==> src/rtl/alu_idecode_memory.sv <==
// -----------------------------------------------------------------------------
// alu_idecode_memory
//
// Fetch/decode/execute slice of the single-cycle RV32I teaching core.
// A small word-addressed memory supplies the instruction word. That word is
// split into register indices and a sign-extended immediate. The OP-IMM or
// LUI result is computed from that immediate and the rs1 value.
//
// Ports
//   clk              in   1   clock, rising edge
//   rst              in   1   asynchronous active-high reset (clears memory)
//   mem_write_enable in   1   write mem_data_in at mem_address on clk rise
//   mem_address      in   32  word index (pc >> 2), not a byte address
//   mem_data_in      in   32  write data
//   rs1_value        in   32  register-file read of rs1
//   instr            out  32  memory word at mem_address (combinational)
//   opcode           out  7   instr[6:0]
//   rd               out  5   instr[11:7]
//   funct3           out  3   instr[14:12]
//   rs1              out  5   instr[19:15]
//   rs2              out  5   instr[24:20]
//   imm_value        out  32  decoded immediate
//   rd_value         out  32  ALU result
//   reg_write        out  1   high for OP-IMM and LUI
// -----------------------------------------------------------------------------
module alu_idecode_memory #(
    parameter int SIZE = 8
) (
    input  logic        clk,
    input  logic        rst,
    input  logic        mem_write_enable,
    input  logic [31:0] mem_address,
    input  logic [31:0] mem_data_in,
    input  logic [31:0] rs1_value,
    output logic [31:0] instr,
    output logic [6:0]  opcode,
    output logic [4:0]  rd,
    output logic [2:0]  funct3,
    output logic [4:0]  rs1,
    output logic [4:0]  rs2,
    output logic [31:0] imm_value,
    output logic [31:0] rd_value,
    output logic        reg_write
);

    localparam int AW = (SIZE > 1) ? $clog2(SIZE) : 1;

    localparam logic [6:0] OPC_OP_IMM = 7'b0010011;
    localparam logic [6:0] OPC_LUI    = 7'b0110111;

    // ------------------------------------------------------------------
    // Memory: synchronous write, combinational read.
    // The reset clears every word asynchronously, so the array cannot map
    // onto block RAM. At this size it is only a handful of registers.
    // ------------------------------------------------------------------
    logic [31:0]   mem_reg [SIZE];
    logic          addr_in_range;
    logic [AW-1:0] mem_index;

    // The full 32-bit compare keeps high address bits from aliasing onto
    // low words. There is no wrap-around.
    assign addr_in_range = (mem_address < 32'(SIZE));
    assign mem_index     = mem_address[AW-1:0];

    always_ff @(posedge clk or posedge rst) begin
        if (rst) begin
            for (int i = 0; i < SIZE; i++) begin
                mem_reg[i] <= '0;
            end
        end else if (mem_write_enable && addr_in_range) begin
            mem_reg[mem_index] <= mem_data_in;
        end
    end

    // During a write cycle the old word is read, because the array only
    // changes at the clock edge.
    assign instr = addr_in_range ? mem_reg[mem_index] : '0;

    // ------------------------------------------------------------------
    // Field decode
    // ------------------------------------------------------------------
    assign opcode = instr[6:0];
    assign rd     = instr[11:7];
    assign funct3 = instr[14:12];
    assign rs1    = instr[19:15];
    assign rs2    = instr[24:20];

    always_comb begin
        imm_value = '0;
        unique case (opcode)
            OPC_OP_IMM: imm_value = {{20{instr[31]}}, instr[31:20]};
            OPC_LUI:    imm_value = {instr[31:12], 12'b0};
            default:    imm_value = '0;
        endcase
    end

    // ------------------------------------------------------------------
    // ALU
    // ------------------------------------------------------------------
    logic [4:0] shamt;
    logic       slt_signed;
    logic       slt_unsigned;

    assign shamt        = imm_value[4:0];
    assign slt_signed   = ($signed(rs1_value) < $signed(imm_value));
    assign slt_unsigned = (rs1_value < imm_value);

    always_comb begin
        rd_value  = '0;
        reg_write = 1'b0;
        if (opcode == OPC_OP_IMM) begin
            reg_write = 1'b1;
            unique case (funct3)
                3'b000: rd_value = rs1_value + imm_value;
                3'b010: rd_value = {31'b0, slt_signed};
                3'b011: rd_value = {31'b0, slt_unsigned};
                3'b100: rd_value = rs1_value ^ imm_value;
                3'b110: rd_value = rs1_value | imm_value;
                3'b111: rd_value = rs1_value & imm_value;
                3'b001: rd_value = rs1_value << shamt;
                // instr[30] selects the arithmetic or logical right shift.
                3'b101: rd_value = instr[30] ? 32'($signed(rs1_value) >>> shamt)
                                             : (rs1_value >> shamt);
                default: rd_value = '0;
            endcase
        end else if (opcode == OPC_LUI) begin
            reg_write = 1'b1;
            rd_value  = imm_value;
        end
    end

endmodule

==> config.mk <==
export PLATFORM = ihp-sg13g2
export DESIGN_NAME = alu_idecode_memory
export DESIGN_NICKNAME = d
export VERILOG_FILES = /design/src/rtl/alu_idecode_memory.sv
export SDC_FILE = /design/constraint.sdc
export NUM_CORES = 1
export LEC_CHECK = 0
export BUFFER_PORTS_ARGS = -buffer_cell sg13g2_buf_2
export CAP_MARGIN = 20
export CORE_UTILIZATION = 55
export DETAILED_ROUTE_END_ITERATION = 10
export PLACE_DENSITY = 0.84
export SLEW_MARGIN = 20
export SYNTH_ARGS = -nofsm -noshare
export SYNTH_HDL_FRONTEND = slang
export SYNTH_SLANG_ARGS = --single-unit
==> constraint.sdc <==
create_clock -name clk -period 4.7 [get_ports clk]
set_input_delay 0.235 -clock clk [delete_from_list [all_inputs] [get_ports clk]]
set_output_delay 0.235 -clock clk [all_outputs]
set_load 0.05 [all_outputs]
### Word-level counts from Yosys, hierarchy flattened

Cells that the tools add are included.

* flip-flop bits (word level): 256
* bits of input ports: 99
* output and inout port bits: 122
* word-level logic and storage cells: 47

* add/subtract/negate cells: 1
* magnitude comparators: 5
* equal/unequal tests: 9
* shift-type cells: 3
* multiplexer cells: 14
* bitwise logic cells: 4
* reduce and logical (&&, ||, !) cells: 3

Operator list (number)
* $bwmux 256: 1
* $pmux 32 s8: 1
* $mux 32: 7
* $bmux 32 s3: 1
* $demux 32 s3: 1
* $lt 32x32->1: 2
* $pmux 32 s2: 1
* $add 32x32->32: 1
* $and 32x32->32: 1
* $lt 32x4->1 const B: 1
* $or 32x32->32: 1
* $shl 32x5->32: 1
* $shr 32x5->32: 1
* $sshr 32x5->32: 1
* $xor 32x32->32: 1
* $eq 3x3->1 const B: 4
* $eq 7x5->1 const B: 1
* $eq 7x6->1 const B: 1
* $eq 3x2->1 const B: 2
* $ge 4x4->1 const B: 1
* $lt 4x1->1 const B: 1
* $not 3->4: 1
* $eq 3x1->1 const B: 1
* $logic_not 3->1: 1
* other kinds (2): 4

### Logic depth before layout (Yosys ltp)

Gate-level depths: netlist of run 1.

* depth after elaboration: 11
* depth in mapped cells: 32
* depth with buffers taken out: 25

### Least setup slack after synthesis of run 1

OpenSTA, ideal clock, no wires.

* path kind: input to output
* start point: in mem_address[11]
* end point: out rd_value[31]
* arrival time: 3763 ps
* required time: 4465 ps
* path slack: 702 ps
* stages: 28
* path buffers: 4
* cells stage by stage: or4_1 > nor4_2 > nand3_1 > buf_2 > a21o_1 > buf_4 > inv_2 > nand3_1 > buf_1 > buf_2 > nor2_1 > xnor2_1 > nor3_1 > inv_1 > nand2_1 > a21oi_1 > nor4_2 > nand2b_2 > o21ai_1 > o21ai_1 > a21o_1 > and2_1 > o21ai_1 > a22oi_1 > a221oi_1 > nor4_2 > mux2_1 > o21ai_1

* elaborated cells on any way between the ends: 24
* those cells by class: add/sub (1); order compare (1); eq/ne (9); shift (3); mux (6); bitwise (3); reduce/logical (1)

RTL lines
* start, declared: line 32 `input logic [31:0] mem_address,`
* $lt 32x4->1 *: line 62 `assign addr_in_range = (mem_address < 32'(SIZE));`
* $mux 32 *: line 77 `assign instr = addr_in_range ? mem_reg[mem_index] : '0;`
* via instr[4]: line 35 `output logic [31:0] instr,`
* $eq 7x6->1 / $eq 7x5->1 (equally long branches): line 90 `unique case (opcode)`
* $pmux 32 s2 *: line 90
* via imm_value[16]: line 41 `output logic [31:0] imm_value,`
* $add 32x32->32 *: line 114 `3'b000: rd_value = rs1_value + imm_value;`
* $pmux 32 s8 *: line 113 `unique case (funct3)`
* $mux 32 *: line 111 `if (opcode == OPC_OP_IMM) begin`
* end, declared: line 42 `output logic [31:0] rd_value,`

The timed path passes the listed nets; every way through them passes the cells marked *.

### Worst setup path after layout of run 1

* start point: in mem_address[0]
* end point: out rd_value[20]

* cells in the longest elaborated chain, start to end: 11
* elaborated cells on any way between the ends: 28
* those cells by class: add/sub (1); order compare (1); eq/ne (9); shift (3); mux (9); bitwise (4); reduce/logical (1)

Ends and longest elaborated chain (line)
* branches (longest 4 deep; another with $lt 32x4->1)
* $mux 32 *: 77
* branches (longest 5 deep; another with $add 32x32->32)
* $mux 32 *: 111

Every way passes the cells marked *. The select of a mux whose other input is x is not followed.

==> results of run 1 <==
==> area by class of cell <==
cell class / instances / area (µm²) / area share
clock buffers: 41 / 1660 / 0.0421
inverters: 82 / 466 / 0.0118
multi-input cells: 1813 / 20600 / 0.520
flip-flops and latches: 256 / 12500 / 0.317
repair buffers: 525 / 4280 / 0.108
==> routing by layer <==
layer	vias up	GRT usage	share of wire
Metal5	-	0.00315	0.012
Metal4	152	0.0369	0.15
Metal2	10079	0.386	0.42
Metal3	2020	0.238	0.41
Metal1	9354	-	-
==> through the flow <==
step	hold WS (ns)	TNS [ns]	worst slack (ns)	instance area [µm²]
after CTS	0.170	0	0.0490	39300
after floorplan	0.298	0	0.702	36400
after global placement	0.308	0	0.220	37600
after global routing	0.169	-0.0348	-0.0348	39500
after detailed placement	0.310	0	0.0617	37600
final	0.194	0	0.0996	39500
==> layout by cell type (no fill, tap or decap), types with 4 or more instances in the layout <==
cell and n:
a21o_1 31, a21oi_1 222, a21oi_2 5, a221oi_1 66, a22oi_1 75, and2_1 55
and3_1 6, and4_1 6, buf_1 281, buf_16 32, buf_2 240, buf_8 10
dfrbpq_1 256, inv_1 75, inv_2 5, mux2_1 325, mux4_1 25, nand2_1 230
nand2_2 5, nand2b_1 33, nand3_1 60, nand3b_1 5, nand4_1 20, nor2_1 220
nor2_2 6, nor2b_1 24, nor3_1 37, nor3_2 5, nor4_1 23, nor4_2 7
o21ai_1 240, or2_1 19, or3_1 4, xnor2_1 45, xor2_1 5
==> power by group <==
| group | internal [W] | total, W | switching (W) |
|---|---|---|---|
| sequential | 0.00295 | 0.00295 | 0.00000000000872 |
| clock | 0.00113 | 0.00176 | 0.000628 |
| combinational | 0.000127 | 0.000367 | 0.000240 |
==> worst max-delay path: cells and delay by family <==
kind / cells / cell delay, ns
simple gates: 7 / 1.60
compound gates: 5 / 0.65
mux: 2 / 0.46
buf+inv: 7 / 1.44
==> logic make-up (layout without fill, tap and decap cells) <==
logic type,after synthesis,count (layout),synth area share
multiplexers,350,350,0.188
buffers and inverters,415,648,0.0925
XOR/XNOR,50,50,0.0199
AO/OA/AOI/OAI,641,641,0.177
AND/OR/NAND/NOR,772,772,0.178
flip-flops,256,256,0.344
==> repair_timing <==
item,in CTS,in global routing
setup endpoints to repair,0,27
gates resized for setup,0,20
setup buffers,0,19
==> path summary, 6_finish.rpt <==
| check | startpoint | to | cells after the start |
|---|---|---|---|
| setup / recovery | mem_address[0] | rd_value[20] | 21 |
| hold / removal | rst | mem_reg[9] | 2 |
| setup reg to reg | mem_reg[40] | mem_reg[40] | 1 |
| hold reg to reg | mem_reg[110] | mem_reg[110] | 1 |
| max in group asynchronous | rst | mem_reg[214] | 8 |
| min in group clk | mem_data_in[13] | mem_reg[205] | 2 |
==> flow_summary.ini, run 1 <==
[routing]
wl_per_cell_um = 40.2
first_pass_iters = 5
initialDrtViolationCount = 2840
route.vias.total = 21605
wl_metal4_um = 16300
postRouteWirelength_um = 109000
metal2_layer_wirelength_in_the_final_routing_um = 46400
routed_via_density = 7.95
route.detailed.drc = 0
metal3WireLength_um = 45300
detail-route-antenna-nets = 0

[critical_path]
timing.critical_path.required_ns = 4.47
path_class = in -> out
timing.critical_path.slowest_cell_delay_ns = 0.34
worstPathCellList = buf_2, buf_1, mux4_1, mux2_1, nor2_1, nand3_1, nor2_2, buf_1, nand2_2, inv_1, buf_1, buf_1, o21ai_1, a22oi_1, nand2b_1, a21oi_1, nor3_1, o21ai_1, nand2_1, o21ai_1, buf_2
path_common_cell = buf_1
worstPathArrival_ns = 4.37
setup.worst_path.end_class = primary output
slowest_stage = nor2_1
timing.critical_path.fanout_max = 8
setup.reg_to_reg.worst_slack_ns = 4.20
worst_setup_path_start_kind = input pin

[timing]
max_clock_freq_mhz = 217
tightestPinTransition_ns = 0.676
period_needed_ns = 4.60
timing.max_slew.rel_slack = 0.730
number_of_hold_violations_in_the_final_report = 0
timing_max_transition_violations_final = 0
timing.final.setup_violations = 0
pins_over_their_fanout_limit = 0
worst_clock_skew_ns = 0
finalCritPeriodShare = 0.979

[cells_and_area]
area_growth_pct = 8.54
fill_cells = 3208
fin_cells = 2717
final_net_count = 2818
final_core_util = 0.608
n_antenna_cell = 0
largest_reg_flops = 256
drive_above_1_share = 0.120

[floorplan]
design.die.area_um2 = 85400
die_width_um = 292
floorplan_row_count = 67
effective_utilization_at_floorplan = 0.560
dieHeight_um = 292
core_um2 = 65000
tapCellCount = 0
design.portCount = 221

[global_route]
grtUsageTotal = 0.162
grt_antenna_before_repair = 0
first_global_vias = 20112
grt_start_max_net_pins = 9
wire_length_of_the_first_global_routing_pass_um = 159000
grt-ovfl-total = 0

[synth]
syn-cell-area_um2 = 36400
synth_largest_area_cell = dfrbpq_1
ys.warnings.count = 1
synth.yosys.seq_area_share = 0.344
ys_top_cells_by_area = dfrbpq_1, mux2_1, o21ai_1
mean_instance_size_in_the_synthesized_netlist_um2 = 14.7
post-synth-top-area-fraction = 0.344
synthTopCellsByCount = mux2_1, buf_1, dfrbpq_1
syn_inst = 2484
top_reg_cell_synth = dfrbpq_1
post-synth-top-count-cell = mux2_1
yosys_register_bits = 256
synth_cell_type_count = 40
syn-num-nets = 2583

[power]
worst_ir_drop_vdd_mv = 3.11
post-layout-total-power_w = 0.00507
pwr_density_cell_nw_per_um2 = 128
static-leakage-power_nw = 1870

[placed_design]
dp_hpwl_um = 85400
number_of_buffers_added_on_ports = 220
gp_congestion = 0.678
dp.cells = 2657

[clock_tree]
clock-root-buffer = buf_8
cts_inserted_buffers = 41
cts_num_sinks = 256
cts.reportedPaths.clkPinSlew_ns = 0.03
htree_num_levels = 3
worstSkewPairLatency_ns = 0.28
cts.hold.buffers_added = 0
cts_tree = built
cts.path.max_buffers = 3

[min_path]
worst_hold_path_type = in -> async

[outcome]
run_status = finished, final reports clean

[run]
timing.max_cap.violations = 0
Note: power is estimated with default switching activity, not from simulation.
==> inputs of run 2 (changes only) <==
Settings changed: CORE_UTILIZATION 55 to 35, PLACE_DENSITY 0.84 to 0.59.
==> run 2 against run 1 <==
  * Sequential power is essentially flat
  * Maximum frequency grew 2.6%
  * Total power grew 3.3%
  * Routed wire length grew 3.1%
  * Cell area grew 0.77%
  * Cell count grew 0.66%
  * First-iteration DRC count shrank 32%
  * Largest power group unchanged
  * Global-route usage shrank 5.1 points
  * Count of clock-buffer cells in the layout is the same
  * Non-clock buffer count grew 18
  * Flip-flop and latch count is the same
==> flow_summary.ini, run 2 (synthesis results as in run 1) <==
[critical_path]
worst_setup_path_start_kind = input pin
critPathTopFamily = compound AO/OA/AOI/OAI gates
worstPathArrival_ns = 4.25
setup.worst_path.end_class = primary output
setup.worst_path.start = mem_address[2]
timing.rr.start = mem_reg[249]
slowest_stage = o21ai_1
timing.critical_path.slowest_cell_delay_ns = 0.30
path_common_cell = o21ai_1
path_class = in -> out
timing.critical_path.required_ns = 4.47
ff2ff_path_depth = 1
critical_path_depth = 27
worst-path-buf-inv = 5
timing.critical_path.fanout_max = 8

[timing]
timing.final.setup_violations = 0
period_needed_ns = 4.48
grt_setup_unrepaired = no
finalCritPeriodShare = 0.954
max_clock_freq_mhz = 223
timing_max_transition_violations_final = 0
worst_clock_skew_ns = 0
setup_total_negative_slack_ns = 0
number_of_hold_violations_in_the_final_report = 0
timing.max_slew.rel_slack = 0.742
pins_over_their_fanout_limit = 0
tightestPinTransition_ns = 0.647

[routing]
first_pass_iters = 5
detail-route-antenna-nets = 0
postRouteWirelength_um = 113000
routed_via_density = 7.44
route.detailed.drc = 0
initialDrtViolationCount = 1922
route.vias.total = 20351
wl_per_cell_um = 41.2

[floorplan]
floorplan_row_count = 84
design.portCount = 221
core_um2 = 102000
die_width_um = 358
design.die.area_um2 = 128000
tapCellCount = 0
effective_utilization_at_floorplan = 0.356
dieHeight_um = 358

[power]
internal-power_w = 0.00435
p_sw_w = 0.000892
static-leakage-power_nw = 4100
switching_share = 0.170
comb_power_share = 0.071
p_clk_frac = 0.367
post-layout-total-power_w = 0.00524
seq_power_share = 0.563
worst_ir_drop_vdd_mv = 5.49
pwr_density_cell_nw_per_um2 = 132

[global_route]
grtUsageTotal = 0.110
grt_antenna_before_repair = 0
grt-ovfl-total = 0
first_global_vias = 19987
grt_start_max_net_pins = 9
wire_length_of_the_first_global_routing_pass_um = 160000

[cells_and_area]
n_antenna_cell = 0
most-common-layout-cells = mux2_1, buf_1, dfrbpq_1, buf_2, o21ai_1
largest_reg_flops = 256
layout.cells.most_common = mux2_1
drive_above_1_share = 0.118
area_growth_pct = 9.37
postLayoutCellArea_um2 = 39800
final_net_count = 2836

[run]
timing.max_cap.violations = 0

[min_path]
timing.hold.worst_path_depth = 2
worst_hold_path_type = in -> reg
hp-start = mem_data_in[13]

[clock_tree]
htree_num_levels = 3
cts.reportedPaths.clkPinSlew_ns = 0.02
cts.path.max_buffers = 3
cts_inserted_buffers = 41
cts.hold.buffers_added = 0
worstSkewPairLatency_ns = 0.26
cts_num_sinks = 256
cts_tree = built
clock-root-buffer = buf_16

[outcome]
run_status = finished, final reports clean

[placed_design]
number_of_buffers_added_on_ports = 220
gp_congestion = 0.615
placed_area_um2 = 37800
dp_hpwl_um = 92300
-- run 2: timing repair --
| action | CTS | global route |
|---|---|---|
| resized for setup | 0 | 9 |
| endpoints found under the setup margin | 0 | 10 |
| setup buffers | 0 | 14 |
-- run 2: path summary, 6_finish.rpt --
| path | endpoint | slack (ns) |
|---|---|---|
| max reg2reg | mem_reg[249] | 4.24 |
| min reg2reg | mem_reg[84] | 0.31 |
| max | rd_value[29] | 0.22 |
| max in group asynchronous | mem_reg[190] | 3.11 |
| min in group asynchronous | mem_reg[3] | 0.28 |
| min | mem_reg[109] | 0.23 |
-- run 2: final cells by class --
cell class,count,area (µm²)
repair buffers,543,4440
fillers,6506,62400
flip-flops and latches,256,12500
clock buffers,41,1860
inverters,82,466
multi-input cells,1813,20500
-- run 2: power by group through the flow --
| stage | sequential (W) | clock (W) | combinational [W] |
|---|---|---|---|
| finish | 0.00295 | 0.00192 | 0.000371 |
| global route | 0.00295 | 0.00199 | 0.000395 |
| CTS | 0.00295 | 0.00191 | 0.000359 |
| detailed placement | 0.00297 | 0 | 0.000357 |
| global placement | 0.00297 | 0 | 0.000353 |
| floorplan | 0.00299 | 0 | 0.000242 |
-- run 2: stage by stage --
stage	hold slack, ns	utilization	setup slack [ns]	instances
after floorplan	0.298	-	0.702	2484
after global placement	0.308	0.370	0.236	2680
after detailed placement	0.310	0.370	0.174	2680
after CTS	0.173	0.388	0.139	2721
after global routing	0.191	0.389	0.00117	2735
final	0.230	0.389	0.218	2735
-- run 2: routing by layer --
metal   GRT usage  routed length (µm)
Metal2      0.236               47400
Metal3      0.197               55500
Metal4    0.00984                8430
Metal5    0.00175                1350
==> inputs of run 3 (changes only) <==
Settings changed: CORE_ASPECT_RATIO from default to 1.1, PLACE_DENSITY 0.59 to 0.57.
Clock period 4.7 ns to 5.2 ns, I/O delays scaled along.
==> run 3 against run 2 <==
  * Flip-flop and latch count unchanged
  * Cell area decreased by 0.87%
  * Via count is 1.3% lower
  * First-iteration DRC count decreased by 13%
  * Sequential share of layout area is 0.28 points higher
  * Routed wire length shrank 0.38%
  * Non-clock buffer count is 38 lower
  * Sequential power decreased by 9.5%
==> flow_summary.ini, run 3 (synthesis results as in run 1) <==
[placed_design]
dp.cells = 2653
number_of_buffers_added_on_ports = 220
dp_hpwl_um = 92500
gp_congestion = 0.654
dp_slack_ns = 0.382

[critical_path]
path_common_cell = o21ai_1
r2r_end = mem_reg[132]
setup.worst_path.start = mem_address[1]
slowest_stage = o21ai_1
ff2ff_path_depth = 1
timing.rr.start = mem_reg[132]
path_class = in -> out
setup.worst_path.end_class = primary output
worst_setup_path_start_kind = input pin
timing.critical_path.slowest_cell_delay_ns = 0.50
crit_path_end = rd_value[31]
worstPathArrival_ns = 4.60
timing.critical_path.fanout_max = 7
timing.critical_path.required_ns = 4.94
setup.reg_to_reg.worst_slack_ns = 4.78

[cells_and_area]
layout.cells.most_common = mux2_1
area_growth_pct = 8.42
final_net_count = 2798
n_antenna_cell = 0
fill_cells = 6616
drive_above_1_share = 0.112
fin_cells = 2697
most-common-layout-cells = mux2_1, buf_1, dfrbpq_1, o21ai_1, nand2_1
largest_reg_flops = 256

[routing]
routed_via_density = 7.45
route.detailed.drc = 0
first_pass_iters = 5
route.vias.total = 20091
postRouteWirelength_um = 112000
detail-route-antenna-nets = 0
initialDrtViolationCount = 1665
wl_per_cell_um = 41.6

[clock_tree]
cts_inserted_buffers = 41
cts.reportedPaths.clkPinSlew_ns = 0.02
post_cts.resized_instances = 0
clock-root-buffer = buf_16
postCtsSetupBuffers = 0
cts_tree = built
cts.hold.buffers_added = 0
htree_num_levels = 3
cts_num_sinks = 256
cts.path.max_buffers = 3
worstSkewPairLatency_ns = 0.25

[power]
pwr_density_cell_nw_per_um2 = 120
post-layout-total-power_w = 0.00472
static-leakage-power_nw = 4180
worst_ir_drop_vdd_mv = 3.38

[timing]
timing.max_slew.rel_slack = 0.750
period_needed_ns = 4.86
timing.final.setup_violations = 0
pins_over_their_fanout_limit = 0
number_of_hold_violations_in_the_final_report = 0
timing.final.ws_setup_ns = 0.338
max_clock_freq_mhz = 206
grt_setup_unrepaired = no
finalCritPeriodShare = 0.935
timing_max_transition_violations_final = 0
tightestPinTransition_ns = 0.627
setup_total_negative_slack_ns = 0
hold_ws_ns = 0.258
worst_clock_skew_ns = 0

[floorplan]
tapCellCount = 0
floorplan_row_count = 89
core_um2 = 103000
dieHeight_um = 373
design.die.area_um2 = 128000
die_width_um = 343
design.portCount = 221
effective_utilization_at_floorplan = 0.352

[global_route]
first_global_vias = 19904
wire_length_of_the_first_global_routing_pass_um = 161000
grt_antenna_before_repair = 0
grt-ovfl-total = 0
grt_start_max_net_pins = 9
grtUsageTotal = 0.111

[min_path]
hp-start = mem_data_in[0]
worst_hold_path_type = in -> reg

[run]
timing.max_cap.violations = 0

[outcome]
run_status = finished, final reports clean
-- run 3: critical path: cells and delay by family --
kind | cells | cell delay (ns)
AOI/OAI and AO/OA | 12 | 1.83
muxes | 2 | 0.30
and+or+nand+nor | 8 | 1.14
buffers and inverters | 6 | 1.07
-- run 3: stage by stage --
stage | cell area (µm²) | utilization
after global routing | 39500 | 0.382
final | 39500 | 0.382
after CTS | 39400 | 0.382
after floorplan | 36400 | -
after global placement | 37600 | 0.364
after detailed placement | 37600 | 0.364
-- run 3: power by group --
group              switching, W  internal, W  total, W
Sequential     0.00000000000655      0.00267   0.00267
Combinational          0.000218     0.000113  0.000332
Clock                  0.000573      0.00115   0.00172
Total                  0.000791      0.00393   0.00472
-- run 3: worst min-delay path by stage --
stage                   endpoint  slack (ns)  cells past startpoint
floorplan            mem_reg[27]        0.30                      1
global placement     mem_reg[62]        0.31                      1
detailed placement   mem_reg[56]        0.31                      1
CTS                 mem_reg[156]        0.23                      2
global route        mem_reg[180]        0.23                      2
finish               mem_reg[64]        0.26                      2
-- run 3: layout make-up --
class                   instances  area (µm²)  area share
flip-flops and latches        256       12500       0.318
multi-input cells            1813       20500       0.519
clock buffers                  41        1860      0.0471
inverters                      82         464      0.0118
repair buffers                505        4110       0.104
-- run 3: layer usage --
layer / wire length [µm] / global-route usage / vias up / part of all wire
Metal3: 54500 / 0.192 / 1113 / 0.49
Metal1: - / - / 9308 / -
Metal2: 48400 / 0.245 / 9614 / 0.43
Metal5: 262 / 0 / - / 0.0023
Metal4: 9140 / 0.0110 / 56 / 0.081
